## config.mk

```make
export PLATFORM = ihp-sg13g2
export DESIGN_NAME = locker_seq_ctrl
export DESIGN_NICKNAME = d
export VERILOG_FILES = /design/src/rtl/locker_pkg.sv /design/src/rtl/btn_edge_sync.sv /design/src/rtl/locker_seq_ctrl.sv
export SDC_FILE = /design/constraint.sdc
export NUM_CORES = 1
export LEC_CHECK = 0
export CORE_UTILIZATION = 60
export CTS_BUF_LIST = sg13g2_buf_4 sg13g2_buf_8 sg13g2_buf_16
export DETAILED_ROUTE_END_ITERATION = 8
export DONT_BUFFER_PORTS = 1
export PLACE_DENSITY = 0.77
export SKIP_LAST_GASP = 1
export SLEW_MARGIN = 20
export SYNTH_ARGS = -nofsm -noshare
export SYNTH_HDL_FRONTEND = slang
export SYNTH_SLANG_ARGS = --single-unit
```

## constraint.sdc

```tcl
create_clock -name CLOCK_50 -period 1.8 [get_ports CLOCK_50]
set_input_delay 0 -clock CLOCK_50 [delete_from_list [all_inputs] [get_ports CLOCK_50]]
set_output_delay 0 -clock CLOCK_50 [all_outputs]
set_load 0.02 [all_outputs]
```

## src/rtl/locker_pkg.sv

```systemverilog
// Shared types and defaults for the CI-LOCKER keypad sequencing controller.
package locker_pkg;

  // Status encoding doubles as the state encoding, so status is the state register itself.
  typedef enum logic [2:0] {
    ENTRY   = 3'd0,
    CHECK   = 3'd1,
    OPEN    = 3'd2,
    ERROR   = 3'd3,
    LOCKOUT = 3'd4
  } state_t;

  localparam int unsigned DIGIT_W = 32'd4;

  // Board defaults for a 50 MHz CLOCK_50.
  localparam logic [15:0] DEF_CODE      = 16'h2017;
  localparam int unsigned DEF_OPEN_CYC  = 32'd250_000_000;
  localparam int unsigned DEF_ERR_CYC   = 32'd100_000_000;
  localparam int unsigned DEF_LOCK_CYC  = 32'd1_500_000_000;

  // Width of the shared down-counter: enough to hold the largest load value (max-1).
  function automatic int unsigned timer_width(input int unsigned a,
                                              input int unsigned b,
                                              input int unsigned c);
    int unsigned m;
    m = (a > b) ? a : b;
    m = (c > m) ? c : m;
    return ($clog2(m) < 32'd1) ? 32'd1 : $clog2(m);
  endfunction

endpackage

```

## src/rtl/btn_edge_sync.sv

```systemverilog
// Synchroniser for an active-low, externally debounced push button.
// Produces a single-cycle pulse on each press (1->0 edge of the synchronised level).
module btn_edge_sync (
  input  logic clk,
  input  logic reset,
  input  logic btn,
  output logic pulse
);

  logic meta_r;
  logic sync_r;
  logic prev_r;

  // Two flops against metastability, a third to remember the previous synchronised level.
  always_ff @(posedge clk) begin
    if (!reset) begin
      meta_r <= 1'b1;
      sync_r <= 1'b1;
      prev_r <= 1'b1;
    end else begin
      meta_r <= btn;
      sync_r <= meta_r;
      prev_r <= sync_r;
    end
  end

  // A held button stays low, so prev==sync after one cycle and only one pulse results.
  assign pulse = prev_r & ~sync_r;

endmodule

```

## src/rtl/locker_seq_ctrl.sv

```systemverilog
// Keypad lock sequencer: collects DIGITS digits, checks them against CODE and
// runs the timed OPEN / ERROR / LOCKOUT windows. Display encoding lives elsewhere.
module locker_seq_ctrl
  import locker_pkg::*;
#(
  parameter int unsigned         DIGITS    = 32'd4,
  parameter logic [4*DIGITS-1:0] CODE      = (4*DIGITS)'(DEF_CODE),
  parameter int unsigned         MAX_TRIES = 32'd3,
  parameter int unsigned         OPEN_CYC  = DEF_OPEN_CYC,
  parameter int unsigned         ERR_CYC   = DEF_ERR_CYC,
  parameter int unsigned         LOCK_CYC  = DEF_LOCK_CYC
) (
  input  logic              CLOCK_50,
  input  logic              reset,
  input  logic              validar,
  input  logic              cancel,
  input  logic [3:0]        SW,
  output logic [2:0]        status,
  output logic              unlock,
  output logic [3:0]        digit_cnt,
  output logic [DIGITS-1:0] digit_mask,
  output logic [3:0]        tries_left,
  output logic              busy
);

  localparam int unsigned ENTRY_W = DIGITS * DIGIT_W;
  localparam int unsigned TIMER_W = timer_width(OPEN_CYC, ERR_CYC, LOCK_CYC);

  localparam logic [TIMER_W-1:0] OPEN_LOAD = TIMER_W'(OPEN_CYC - 32'd1);
  localparam logic [TIMER_W-1:0] ERR_LOAD  = TIMER_W'(ERR_CYC - 32'd1);
  localparam logic [TIMER_W-1:0] LOCK_LOAD = TIMER_W'(LOCK_CYC - 32'd1);
  localparam logic [3:0]         TRIES_MAX = 4'(MAX_TRIES);
  localparam logic [3:0]         LAST_IDX  = 4'(DIGITS - 32'd1);
  localparam logic [DIGITS-1:0]  MASK_ONE  = DIGITS'(1);

  logic               press_s;
  logic               clr_s;
  logic [3:0]         sw_meta_r;
  logic [3:0]         sw_sync_r;

  state_t             state_r;
  logic [ENTRY_W-1:0] entry_r;
  logic [3:0]         digit_cnt_r;
  logic [DIGITS-1:0]  digit_mask_r;
  logic [3:0]         tries_left_r;
  logic [TIMER_W-1:0] timer_r;
  logic               unlock_r;
  logic               busy_r;

  btn_edge_sync u_validar_sync (
    .clk   (CLOCK_50),
    .reset (reset),
    .btn   (validar),
    .pulse (press_s)
  );

  btn_edge_sync u_cancel_sync (
    .clk   (CLOCK_50),
    .reset (reset),
    .btn   (cancel),
    .pulse (clr_s)
  );

  // Digit switches get the same two-flop depth so SW lines up with the press pulse.
  always_ff @(posedge CLOCK_50) begin
    if (!reset) begin
      sw_meta_r <= 4'd0;
      sw_sync_r <= 4'd0;
    end else begin
      sw_meta_r <= SW;
      sw_sync_r <= sw_meta_r;
    end
  end

  // Sequencer state, entry buffer, attempt counter, timer and registered outputs.
  always_ff @(posedge CLOCK_50) begin
    if (!reset) begin
      state_r      <= ENTRY;
      entry_r      <= '0;
      digit_cnt_r  <= 4'd0;
      digit_mask_r <= '0;
      tries_left_r <= TRIES_MAX;
      timer_r      <= '0;
      unlock_r     <= 1'b0;
      busy_r       <= 1'b0;
    end else begin
      case (state_r)
        ENTRY: begin
          if (clr_s) begin
            entry_r      <= '0;
            digit_cnt_r  <= 4'd0;
            digit_mask_r <= '0;
          end else if (press_s) begin
            entry_r      <= (entry_r << DIGIT_W) | ENTRY_W'(sw_sync_r);
            digit_cnt_r  <= digit_cnt_r + 4'd1;
            digit_mask_r <= digit_mask_r | (MASK_ONE << digit_cnt_r);
            if (digit_cnt_r == LAST_IDX) begin
              state_r <= CHECK;
              busy_r  <= 1'b1;
            end else begin
              state_r <= ENTRY;
            end
          end else begin
            state_r <= ENTRY;
          end
        end

        CHECK: begin
          entry_r      <= '0;
          digit_cnt_r  <= 4'd0;
          digit_mask_r <= '0;
          if (entry_r == CODE) begin
            state_r      <= OPEN;
            tries_left_r <= TRIES_MAX;
            timer_r      <= OPEN_LOAD;
            unlock_r     <= 1'b1;
            busy_r       <= 1'b0;
          end else if (tries_left_r > 4'd1) begin
            state_r      <= ERROR;
            tries_left_r <= tries_left_r - 4'd1;
            timer_r      <= ERR_LOAD;
            busy_r       <= 1'b1;
          end else begin
            // Final permitted failure: fail count saturates, nothing left to try.
            state_r      <= LOCKOUT;
            tries_left_r <= 4'd0;
            timer_r      <= LOCK_LOAD;
            busy_r       <= 1'b1;
          end
        end

        OPEN: begin
          if (clr_s || (timer_r == '0)) begin
            state_r  <= ENTRY;
            unlock_r <= 1'b0;
          end else begin
            timer_r <= timer_r - 1'b1;
          end
        end

        ERROR: begin
          if (timer_r == '0) begin
            state_r <= ENTRY;
            busy_r  <= 1'b0;
          end else begin
            timer_r <= timer_r - 1'b1;
          end
        end

        LOCKOUT: begin
          if (timer_r == '0) begin
            state_r      <= ENTRY;
            tries_left_r <= TRIES_MAX;
            busy_r       <= 1'b0;
          end else begin
            timer_r <= timer_r - 1'b1;
          end
        end

        default: begin
          state_r      <= ENTRY;
          entry_r      <= '0;
          digit_cnt_r  <= 4'd0;
          digit_mask_r <= '0;
          timer_r      <= '0;
          unlock_r     <= 1'b0;
          busy_r       <= 1'b0;
        end
      endcase
    end
  end

  assign status     = state_r;
  assign unlock     = unlock_r;
  assign digit_cnt  = digit_cnt_r;
  assign digit_mask = digit_mask_r;
  assign tries_left = tries_left_r;
  assign busy       = busy_r;

endmodule

```

==> flow_summary.json, run 1 <==
{
  "synth.most_common_cell": "dfrbpq_1",
  "place_ws_ns": 0.167,
  "synth_ff_type": "dfrbpq_1",
  "gr-total-overflow": 0,
  "critPathCaptureType": "flop",
  "synth_area_per_cell_sq_um": 15.6,
  "seq_power_share": 0.536,
  "yosys.area.top_type": "dfrbpq_1",
  "drv_cap": 0,
  "hold-path-cell-count": 4,
  "grt_max_degree": 40,
  "metal3_length_um": 6230,
  "cpMaxStageDelayCell": "or4_1",
  "max_stage_delay_ns": 0.29,
  "min-delay-start": "reset",
  "path_buf_inv": 1,
  "rr_startpoint": "timer_r[14]",
  "cts_inserted_buffers": 17,
  "design_area_sq_um": 9110,
  "r2r_cells": 7,
  "synth_seq_cells": 78,
  "yosysSeqAreaShare": 0.496,
  "grt_pass1_vias": 3654,
  "antenna_found_initial": 0,
  "die_x_um": 148,
  "hold_path.class": "in2reg",
  "final_core_util": 0.737,
  "synth_top_cells_by_count": "dfrbpq_1 (78), a21oi_1 (70), nand2_1 (65)",
  "worstMarginPinSlew_ns": 0.460,
  "place_area_sq_um": 8090,
  "rsz0062_at_grt": "false",
  "synth_cell_type_count": 35,
  "hold_viol": 0,
  "setup_ws_ns": 0.113,
  "vias_per_cell": 6.06,
  "drive_above_1_share": 0.0476,
  "hold-worst-slack_ns": 0.216,
  "core.rowCount": 29,
  "pwr-share-clk": 0.438,
  "dpl.hpwl_um": 9790,
  "ios": 25,
  "wl_um": 14100,
  "initial_core_util": 0.623,
  "r2r_setup_slack_ns": 0.11,
  "required_ns": 2.14,
  "syn2layout_area_growth_pct": 18.3,
  "drv_fanout": 1,
  "ant_nets": 0,
  "cts_tree": "done",
  "reg2reg_to": "status[0]",
  "path_cells": "or4_1 -> nor4_2 -> and4_1 -> buf_1 -> nand2_1 -> a21oi_1 -> mux2_1",
  "outcome": "finished with violations",
  "grt_pass1_wl_um": 22300,
  "nets": 617,
  "grt_use_total": 0.0888,
  "min_period_ns": 1.69,
  "switching_share": 0.146,
  "io_buffers": 0,
  "start_kind": "flop",
  "power_frac_comb": 0.025,
  "cp_max_fo": 6,
  "syn_area_sq_um": 7700,
  "dr.pass1.iters": 4,
  "path_clk_slew_ns": 0.03,
  "place.gp.congestion": 0.499,
  "setup_tns_ns": 0,
  "yosysWarningCount": 1,
  "worstPathArrival_ns": 2.03,
  "h-tree-depth": 4,
  "clock_latency_ns": 0.46,
  "via_count": 3688,
  "drtIter0Drc": 276,
  "core_sq_um": 12400,
  "final.period_utilization": 0.937,
  "drc_errors": 0,
  "skew_ns": 0.00387,
  "taps": 0,
  "wl_metal4_um": 670,
  "syn_inst": 495,
  "min_to": "timer_r[12]",
  "cts.sinks": 78,
  "failed_checks": "max-fanout violations",
  "cts_resized": 0,
  "synth_top_area_share": 0.496,
  "setup_viol": 0,
  "worst-setup-path-type": "reg2reg",
  "power_density_nw_per_um2": 481,
  "cts_buffer_depth": 2,
  "antenna_cells": 0,
  "relSlewSlack": 0.817,
  "drv_slew": 0,
  "root_buffer": "buf_4",
  "fmax_mhz": 593,
  "p_int_mw": 3.74,
  "ir_drop_v": 0.00786,
  "path_delay_family": "simple AND/OR/NAND/NOR gates",
  "switchingPower_mw": 0.639,
  "leakage_nw": 255,
  "synth.area.top_cells": "dfrbpq_1 (50%), a21oi_1 (8.2%), o21ai_1 (7.2%)",
  "chipHeight_um": 148,
  "post_drt_wl_per_cell_um": 23.2,
  "metal2_length_um": 7240,
  "die_area_sq_um": 22000
}
==> layout by cell type, fill, tap and decap left out <==
cell type,Yosys,routed
dfrbpq_1,78,78
tiehi,1,78
a21oi_1,70,70
nand2_1,65,65
o21ai_1,61,61
nor2_1,38,38
buf_1,26,37
nand2b_1,25,25
and2_1,17,17
nor3_1,16,16
buf_16,1,16
inv_1,13,15
dlygate4sd3_1,0,13
a21o_1,12,12
nor2b_1,10,10
nand3_1,7,7
nor4_1,6,6
a221oi_1,6,6
buf_2,2,6
or4_1,5,5
or2_1,4,4
nor4_2,3,3
or3_1,3,3
nand3b_1,3,3
xnor2_1,3,3
and4_1,2,2
and3_1,2,2
a22oi_1,1,1
nand4_1,1,1
a21oi_2,1,1
a21o_2,1,1
and2_2,1,1
xor2_1,1,1
mux2_1,1,1
buf_4,3,1
==> sequential cells by signal, summed over array words and instances, names as in the netlist, 3 cells and up <==
register and flops:
timer_r 31, entry_r 16, digit_cnt 4, digit_mask 4, sw_meta_r 4, sw_sync_r 4, tries_left 4, status 3
==> worst max-delay path by stage <==
stage | startpoint | to | slack, ns | cells past startpoint
2_1_floorplan | timer_r[7] | timer_r[14] | 0.34 | 10
3_3_place_gp | entry_r[7] | timer_r[11] | 0.23 | 6
3_5_place_dp | timer_r[0] | status[0] | 0.17 | 7
4_1_cts | timer_r[14] | timer_r[3] | 0.15 | 7
5_1_grt | timer_r[14] | timer_r[26] | 0.004 | 7
6_report | timer_r[14] | status[0] | 0.11 | 7
==> cells by family after synthesis <==
group	synth area share
and+or+nand+nor	0.236
AOI/OAI and AO/OA	0.191
DFF	0.496
buffers and inverters	0.0660
xor gates and xnor gates	0.00754
muxes	0.00236
other	0.000943
==> power by group through the flow <==
| stage | Combinational, mW | Sequential, mW | Clock, mW |
|---|---|---|---|
| 4_1_cts | 0.0988 | 2.35 | 1.94 |
| 5_1_grt | 0.124 | 2.35 | 2.03 |
| 3_5_place_dp | 0.0754 | 2.38 | 0 |
| 6_report | 0.111 | 2.35 | 1.92 |
| 3_3_place_gp | 0.0738 | 2.37 | 0 |
| 2_1_floorplan | 0.0672 | 2.37 | 0 |
==> per-stage QoR <==
step	cells	total power, mW
after floorplan	572	2.44
after global placement	570	2.45
after detailed placement	570	2.45
after CTS	601	4.39
after global routing	609	4.50
final	609	4.38
==> layout make-up <==
class,instances,area [sq um]
clock buffers,17,740
clock inverters,2,10.9
fillers,566,3260
inverters,13,70.8
multi-input cells,365,3360
flip-flops and latches,78,3820
tie cells,78,566
repair buffers,56,535
==> worst min-delay path: stages <==
cell	delay [ns]
dlygate4sd3_1	0.40
buf_1	0.14
nand3_1	0.06
o21ai_1	0.04
==> routing by layer <==
metal,vias to the layer above,share of wire,global-route usage
Metal1,1904,-,-
Metal2,1635,0.51,0.224
Metal3,147,0.44,0.139
Metal4,2,0.047,0.00231
Metal5,-,0.00035,0
==> what timing repair did <==
action / CTS / global route
setup buffers: 0 / 0
endpoints found under the hold margin: 59 / 1
hold buffers: 12 / 1
(Power assumes the default switching activity.)
==> run 2: changes to the inputs <==
CORE_UTILIZATION = 50   (was 60)
PLACE_DENSITY = 0.65   (was 0.77)
SETUP_SLACK_MARGIN = 0.5   (was not set)
==> flow_summary.json, run 2 (same netlist as run 1, synthesis figures left out) <==
{
  "start_kind": "flop",
  "initial_core_util": 0.514,
  "taps": 0,
  "path_clk_slew_ns": 0.04,
  "rsz0062_at_grt": "true",
  "hold_viol": 0,
  "vias_per_cell": 5.71,
  "nets": 665,
  "final_core_util": 0.672,
  "setup_tns_ns": 0,
  "core_sq_um": 15000,
  "antenna_found_initial": 0,
  "io_buffers": 0,
  "die_x_um": 159,
  "drv_slew": 0,
  "ant_nets": 0,
  "relSlewSlack": 0.869,
  "design_area_sq_um": 10100,
  "wl_um": 14800,
  "post_drt_wl_per_cell_um": 22.1,
  "worstPathArrival_ns": 1.79,
  "final_common_cell": "tiehi",
  "place.gp.congestion": 0.481,
  "required_ns": 2.14,
  "antenna_cells": 0,
  "final.period_utilization": 0.805,
  "gr-total-overflow": 0,
  "leakage_nw": 373,
  "drive_above_1_share": 0.130,
  "metal2_length_um": 7420,
  "dr.pass1.iters": 4,
  "layout_common_cells": "tiehi (78), dfrbpq_1 (69), nand2_1 (61), o21ai_1 (61), a21oi_1 (60)",
  "seq_area_sq_um": 3840,
  "grt_pass1_wl_um": 23600,
  "syn2layout_area_growth_pct": 30.7,
  "setup_ws_ns": 0.351,
  "ios": 25,
  "drc_errors": 0,
  "setup_viol": 0,
  "fmax_mhz": 690,
  "final-instance-count-excl-fill": 670,
  "ir_drop_v": 0.0107,
  "via_count": 3825,
  "place_ws_ns": 0.174,
  "hold_path.class": "in2reg",
  "worst-setup-path-type": "reg2reg",
  "cts_tree": "done",
  "critPathCaptureType": "flop",
  "fillCellCount": 745,
  "grt_use_total": 0.0796,
  "failed_checks": "max-fanout violations",
  "die_area_sq_um": 25300,
  "metal3_length_um": 6670,
  "drv_fanout": 1,
  "root_buffer": "buf_4",
  "cts_buffer_depth": 2,
  "wl_metal4_um": 664,
  "core.rowCount": 32,
  "chipHeight_um": 159,
  "grt_pass1_vias": 3850,
  "dpl.hpwl_um": 9670,
  "worstMarginPinSlew_ns": 0.330,
  "cp_max_fo": 7,
  "skew_ns": 0.00400,
  "place_inst": 574,
  "place_area_sq_um": 8140,
  "outcome": "finished with violations",
  "clock_latency_ns": 0.46,
  "h-tree-depth": 4,
  "regMostFlops": "timer_r",
  "total_power_mw": 4.47,
  "drv_cap": 0,
  "power_density_nw_per_um2": 444,
  "largest_register_ffs": 31,
  "multi_input_area_sq_um": 3510,
  "min_period_ns": 1.45,
  "hold-worst-slack_ns": 0.0171,
  "cts.sinks": 78,
  "drtIter0Drc": 260,
  "top_regs": "timer_r: 31 flops, entry_r: 16 flops",
  "cts_inserted_buffers": 17,
  "grt_max_degree": 28
}
[run 2: cell count changes in the layout (fill, tap and decap cells not counted), moves of 7 or more]
cell / before / now
a21oi_1: 70 / 60
a21oi_2: 1 / 11
buf_1: 37 / 46
buf_2: 6 / 14
buf_8: 0 / 7
dfrbpq_1: 78 / 69
dfrbpq_2: 0 / 9
dlygate4sd3_1: 13 / 33
inv_1: 15 / 28
[run 2: area by class of cell]
class / count / area share
repair buffers: 104 / 0.125
inverters: 13 / 0.00703
flip-flops and latches: 78 / 0.381
tie cells: 78 / 0.0563
clock inverters: 15 / 0.00811
clock buffers: 17 / 0.0736
multi-input cells: 365 / 0.349
[run 2: routing by layer]
metal,GRT usage,vias up,part of all wire
Metal2,0.197,1705,0.50
Metal5,0,-,0.0026
Metal3,0.128,106,0.45
Metal1,-,2012,-
Metal4,0.00107,2,0.045
[run 2: worst paths after layout]
| kind | from | to | cells past startpoint | slack, ns |
|---|---|---|---|---|
| worst min register to register | sw_sync_r[3] | entry_r[3] | 2 | 0.28 |
| worst max-delay path | timer_r[0] | status[0] | 8 | 0.35 |
| worst max register to register | timer_r[0] | status[0] | 8 | 0.35 |
| worst min-delay path | reset | tries_left[3] | 3 | 0.02 |
[run 2: critical path, cell delays in order, from the launching register on]
cell and delay [ns]:
dfrbpq_2 0.22, nor4_2 0.21, and4_1 0.20, and4_2 0.22
buf_2 0.10, buf_8 0.07, nand2_1 0.06, a21oi_2 0.09
mux2_1 0.17
[run 2: what timing repair did]
action | 4_1_cts | 5_1_grt
pin swaps | 11 | 26
setup endpoints to repair | 61 | 40
hold endpoints to repair | 70 | 0
gates cloned | 0 | 0
setup buffers | 20 | 6
hold buffers | 33 | 0
gates resized for setup | 38 | 24
[run 2: where the power goes]
part | total, mW | internal, mW | switching [mW]
combinational | 0.121 | 0.0523 | 0.0689
sequential | 2.35 | 2.34 | 0.00816
clock | 2.00 | 1.38 | 0.613
total | 4.47 | 3.78 | 0.690
==> run 3: changes to the inputs <==
PLACE_DENSITY = 0.68   (was 0.65)
clock period = 1.2 ns   (was 1.8 ns; I/O delays follow)
==> flow_summary.json, run 3 (same netlist as run 1, synthesis figures left out) <==
{
  "place.gp.congestion": 0.485,
  "metal2_length_um": 8890,
  "post_drt_wl_per_cell_um": 22.9,
  "ir_drop_v": 0.0116,
  "layout_common_cells": "buf_1 (107), tiehi (78), o21ai_1 (61)",
  "regMostFlops": "timer_r",
  "io_buffers": 0,
  "leakage_nw": 340,
  "hold_path.class": "in2reg",
  "top_regs": "timer_r: 31 flops, entry_r: 16 flops",
  "reg2reg_to": "timer_r[19]",
  "design_area_sq_um": 11100,
  "total_power_mw": 6.73,
  "final_core_util": 0.741,
  "r2r_cells": 8,
  "drive_above_1_share": 0.219,
  "largest_register_ffs": 31,
  "cts.sinks": 78,
  "die_area_sq_um": 25300,
  "core_sq_um": 15000,
  "cts_inserted_buffers": 17,
  "setup_ws_ns": -0.261,
  "outcome": "finished with violations",
  "cp_max_fo": 7,
  "gr-total-overflow": 0,
  "final.period_utilization": 1.22,
  "drv_slew": 0,
  "hold_viol": 0,
  "rsz0062_at_grt": "true",
  "initial_core_util": 0.514,
  "skew_ns": 0.0105,
  "taps": 0,
  "ios": 25,
  "antenna_cells": 0,
  "drc_errors": 0,
  "failed_checks": "max-fanout violations, negative setup slack",
  "dpl.hpwl_um": 11000,
  "grt_pass1_wl_um": 26400,
  "worst-setup-path-type": "reg2reg",
  "core.rowCount": 32,
  "start_kind": "flop",
  "grt_max_degree": 37,
  "wl_metal4_um": 1100,
  "vias_per_cell": 5.70,
  "crit_start": "timer_r[14]",
  "metal3_length_um": 7130,
  "rr_startpoint": "timer_r[14]",
  "place_area_sq_um": 9050,
  "power_density_nw_per_um2": 606,
  "relSlewSlack": 0.869,
  "chipHeight_um": 159,
  "via_count": 4269,
  "nets": 747,
  "required_ns": 1.52,
  "ant_nets": 0,
  "die_x_um": 159,
  "wl_um": 17100,
  "hold-path-cell-count": 5,
  "r2r_setup_slack_ns": -0.26,
  "grt_pass1_vias": 4125,
  "syn2layout_area_growth_pct": 44.1,
  "dr.pass1.iters": 5,
  "cts_tree": "done",
  "worstMarginPinSlew_ns": 0.329,
  "h-tree-depth": 4,
  "drv_cap": 0,
  "grt_use_total": 0.0886,
  "antenna_found_initial": 0,
  "crit_end": "timer_r[19]",
  "setup_viol": 40,
  "critPathCaptureType": "flop",
  "cts_buffer_depth": 2,
  "fmax_mhz": 684,
  "min_period_ns": 1.46,
  "clock_latency_ns": 0.46,
  "final_common_cell": "buf_1",
  "worstPathArrival_ns": 1.78,
  "drv_fanout": 1,
  "root_buffer": "buf_4",
  "path_clk_slew_ns": 0.04,
  "drtIter0Drc": 345
}
## run 3: cell count changes in the layout (fill, tap and decap cells not counted), moves of 4 or more
cell	before	now
nand2_2	4	18
dfrbpq_1	69	60
a21oi_1	60	46
dfrbpq_2	9	18
buf_1	46	107
dlygate4sd3_1	33	13
buf_2	14	20
inv_1	28	24
buf_4	4	9
nand2_1	61	47
a21oi_2	11	25
buf_8	7	36
## run 3: cell type report
type / instances / area [sq um]
inverter: 13 / 72.6
tie: 78 / 566
sequential: 78 / 3850
timing repair buffer: 186 / 2160
multi-input combinational: 365 / 3630
fill: 631 / 3880
clock buffer: 17 / 740
clock inverter: 12 / 65.3
## run 3: worst min-delay path by stage
stage | startpoint | end
2_1_floorplan | SW[0] | sw_meta_r[0]
3_3_place_gp | reset | tries_left[0]
3_5_place_dp | reset | tries_left[0]
4_1_cts | reset | timer_r[2]
5_1_grt | reset | timer_r[3]
6_report | reset | timer_r[3]
## run 3: per-stage QoR
stage / setup slack (ns) / hold WS, ns / std cells / setup TNS [ns]
6_report: -0.261 / 0.0668 / 749 / -8.48
4_1_cts: -0.214 / 0.202 / 734 / -6.80
3_5_place_dp: -0.204 / 0.0830 / 674 / -6.32
3_3_place_gp: -0.193 / 0.0859 / 674 / -5.20
5_1_grt: -0.315 / 0.0808 / 749 / -10.98
2_1_floorplan: -0.207 / 0.0913 / 572 / -5.99
## run 3: repair_timing
| action | 4_1_cts | 5_1_grt |
|---|---|---|
| hold buffers | 15 | 0 |
| hold endpoints to repair | 70 | 0 |
| setup endpoints to repair | 81 | 92 |
| pin swaps | 17 | 17 |
| setup buffers | 16 | 9 |
| gates resized for setup | 107 | 36 |
## run 3: metal layers
layer,GRT usage,vias up,part of all wire
Metal5,0,-,0
Metal4,0.00160,0,0.064
Metal3,0.132,199,0.42
Metal2,0.234,1889,0.52
Metal1,-,2181,-
## run 3: worst max-delay path, stage by stage, from the launching register on
cell and delay [ns]:
dfrbpq_1 0.18, or4_1 0.24, nor4_2 0.19, and4_2 0.24
buf_1 0.11, buf_8 0.09, a221oi_1 0.07, nand2b_1 0.12
a21oi_1 0.09
## run 3: where the power goes
group / switching, mW / internal, mW / total, mW
Combinational: 0.133 / 0.109 / 0.242
Clock: 0.892 / 2.06 / 2.96
Sequential: 0.0109 / 3.52 / 3.53
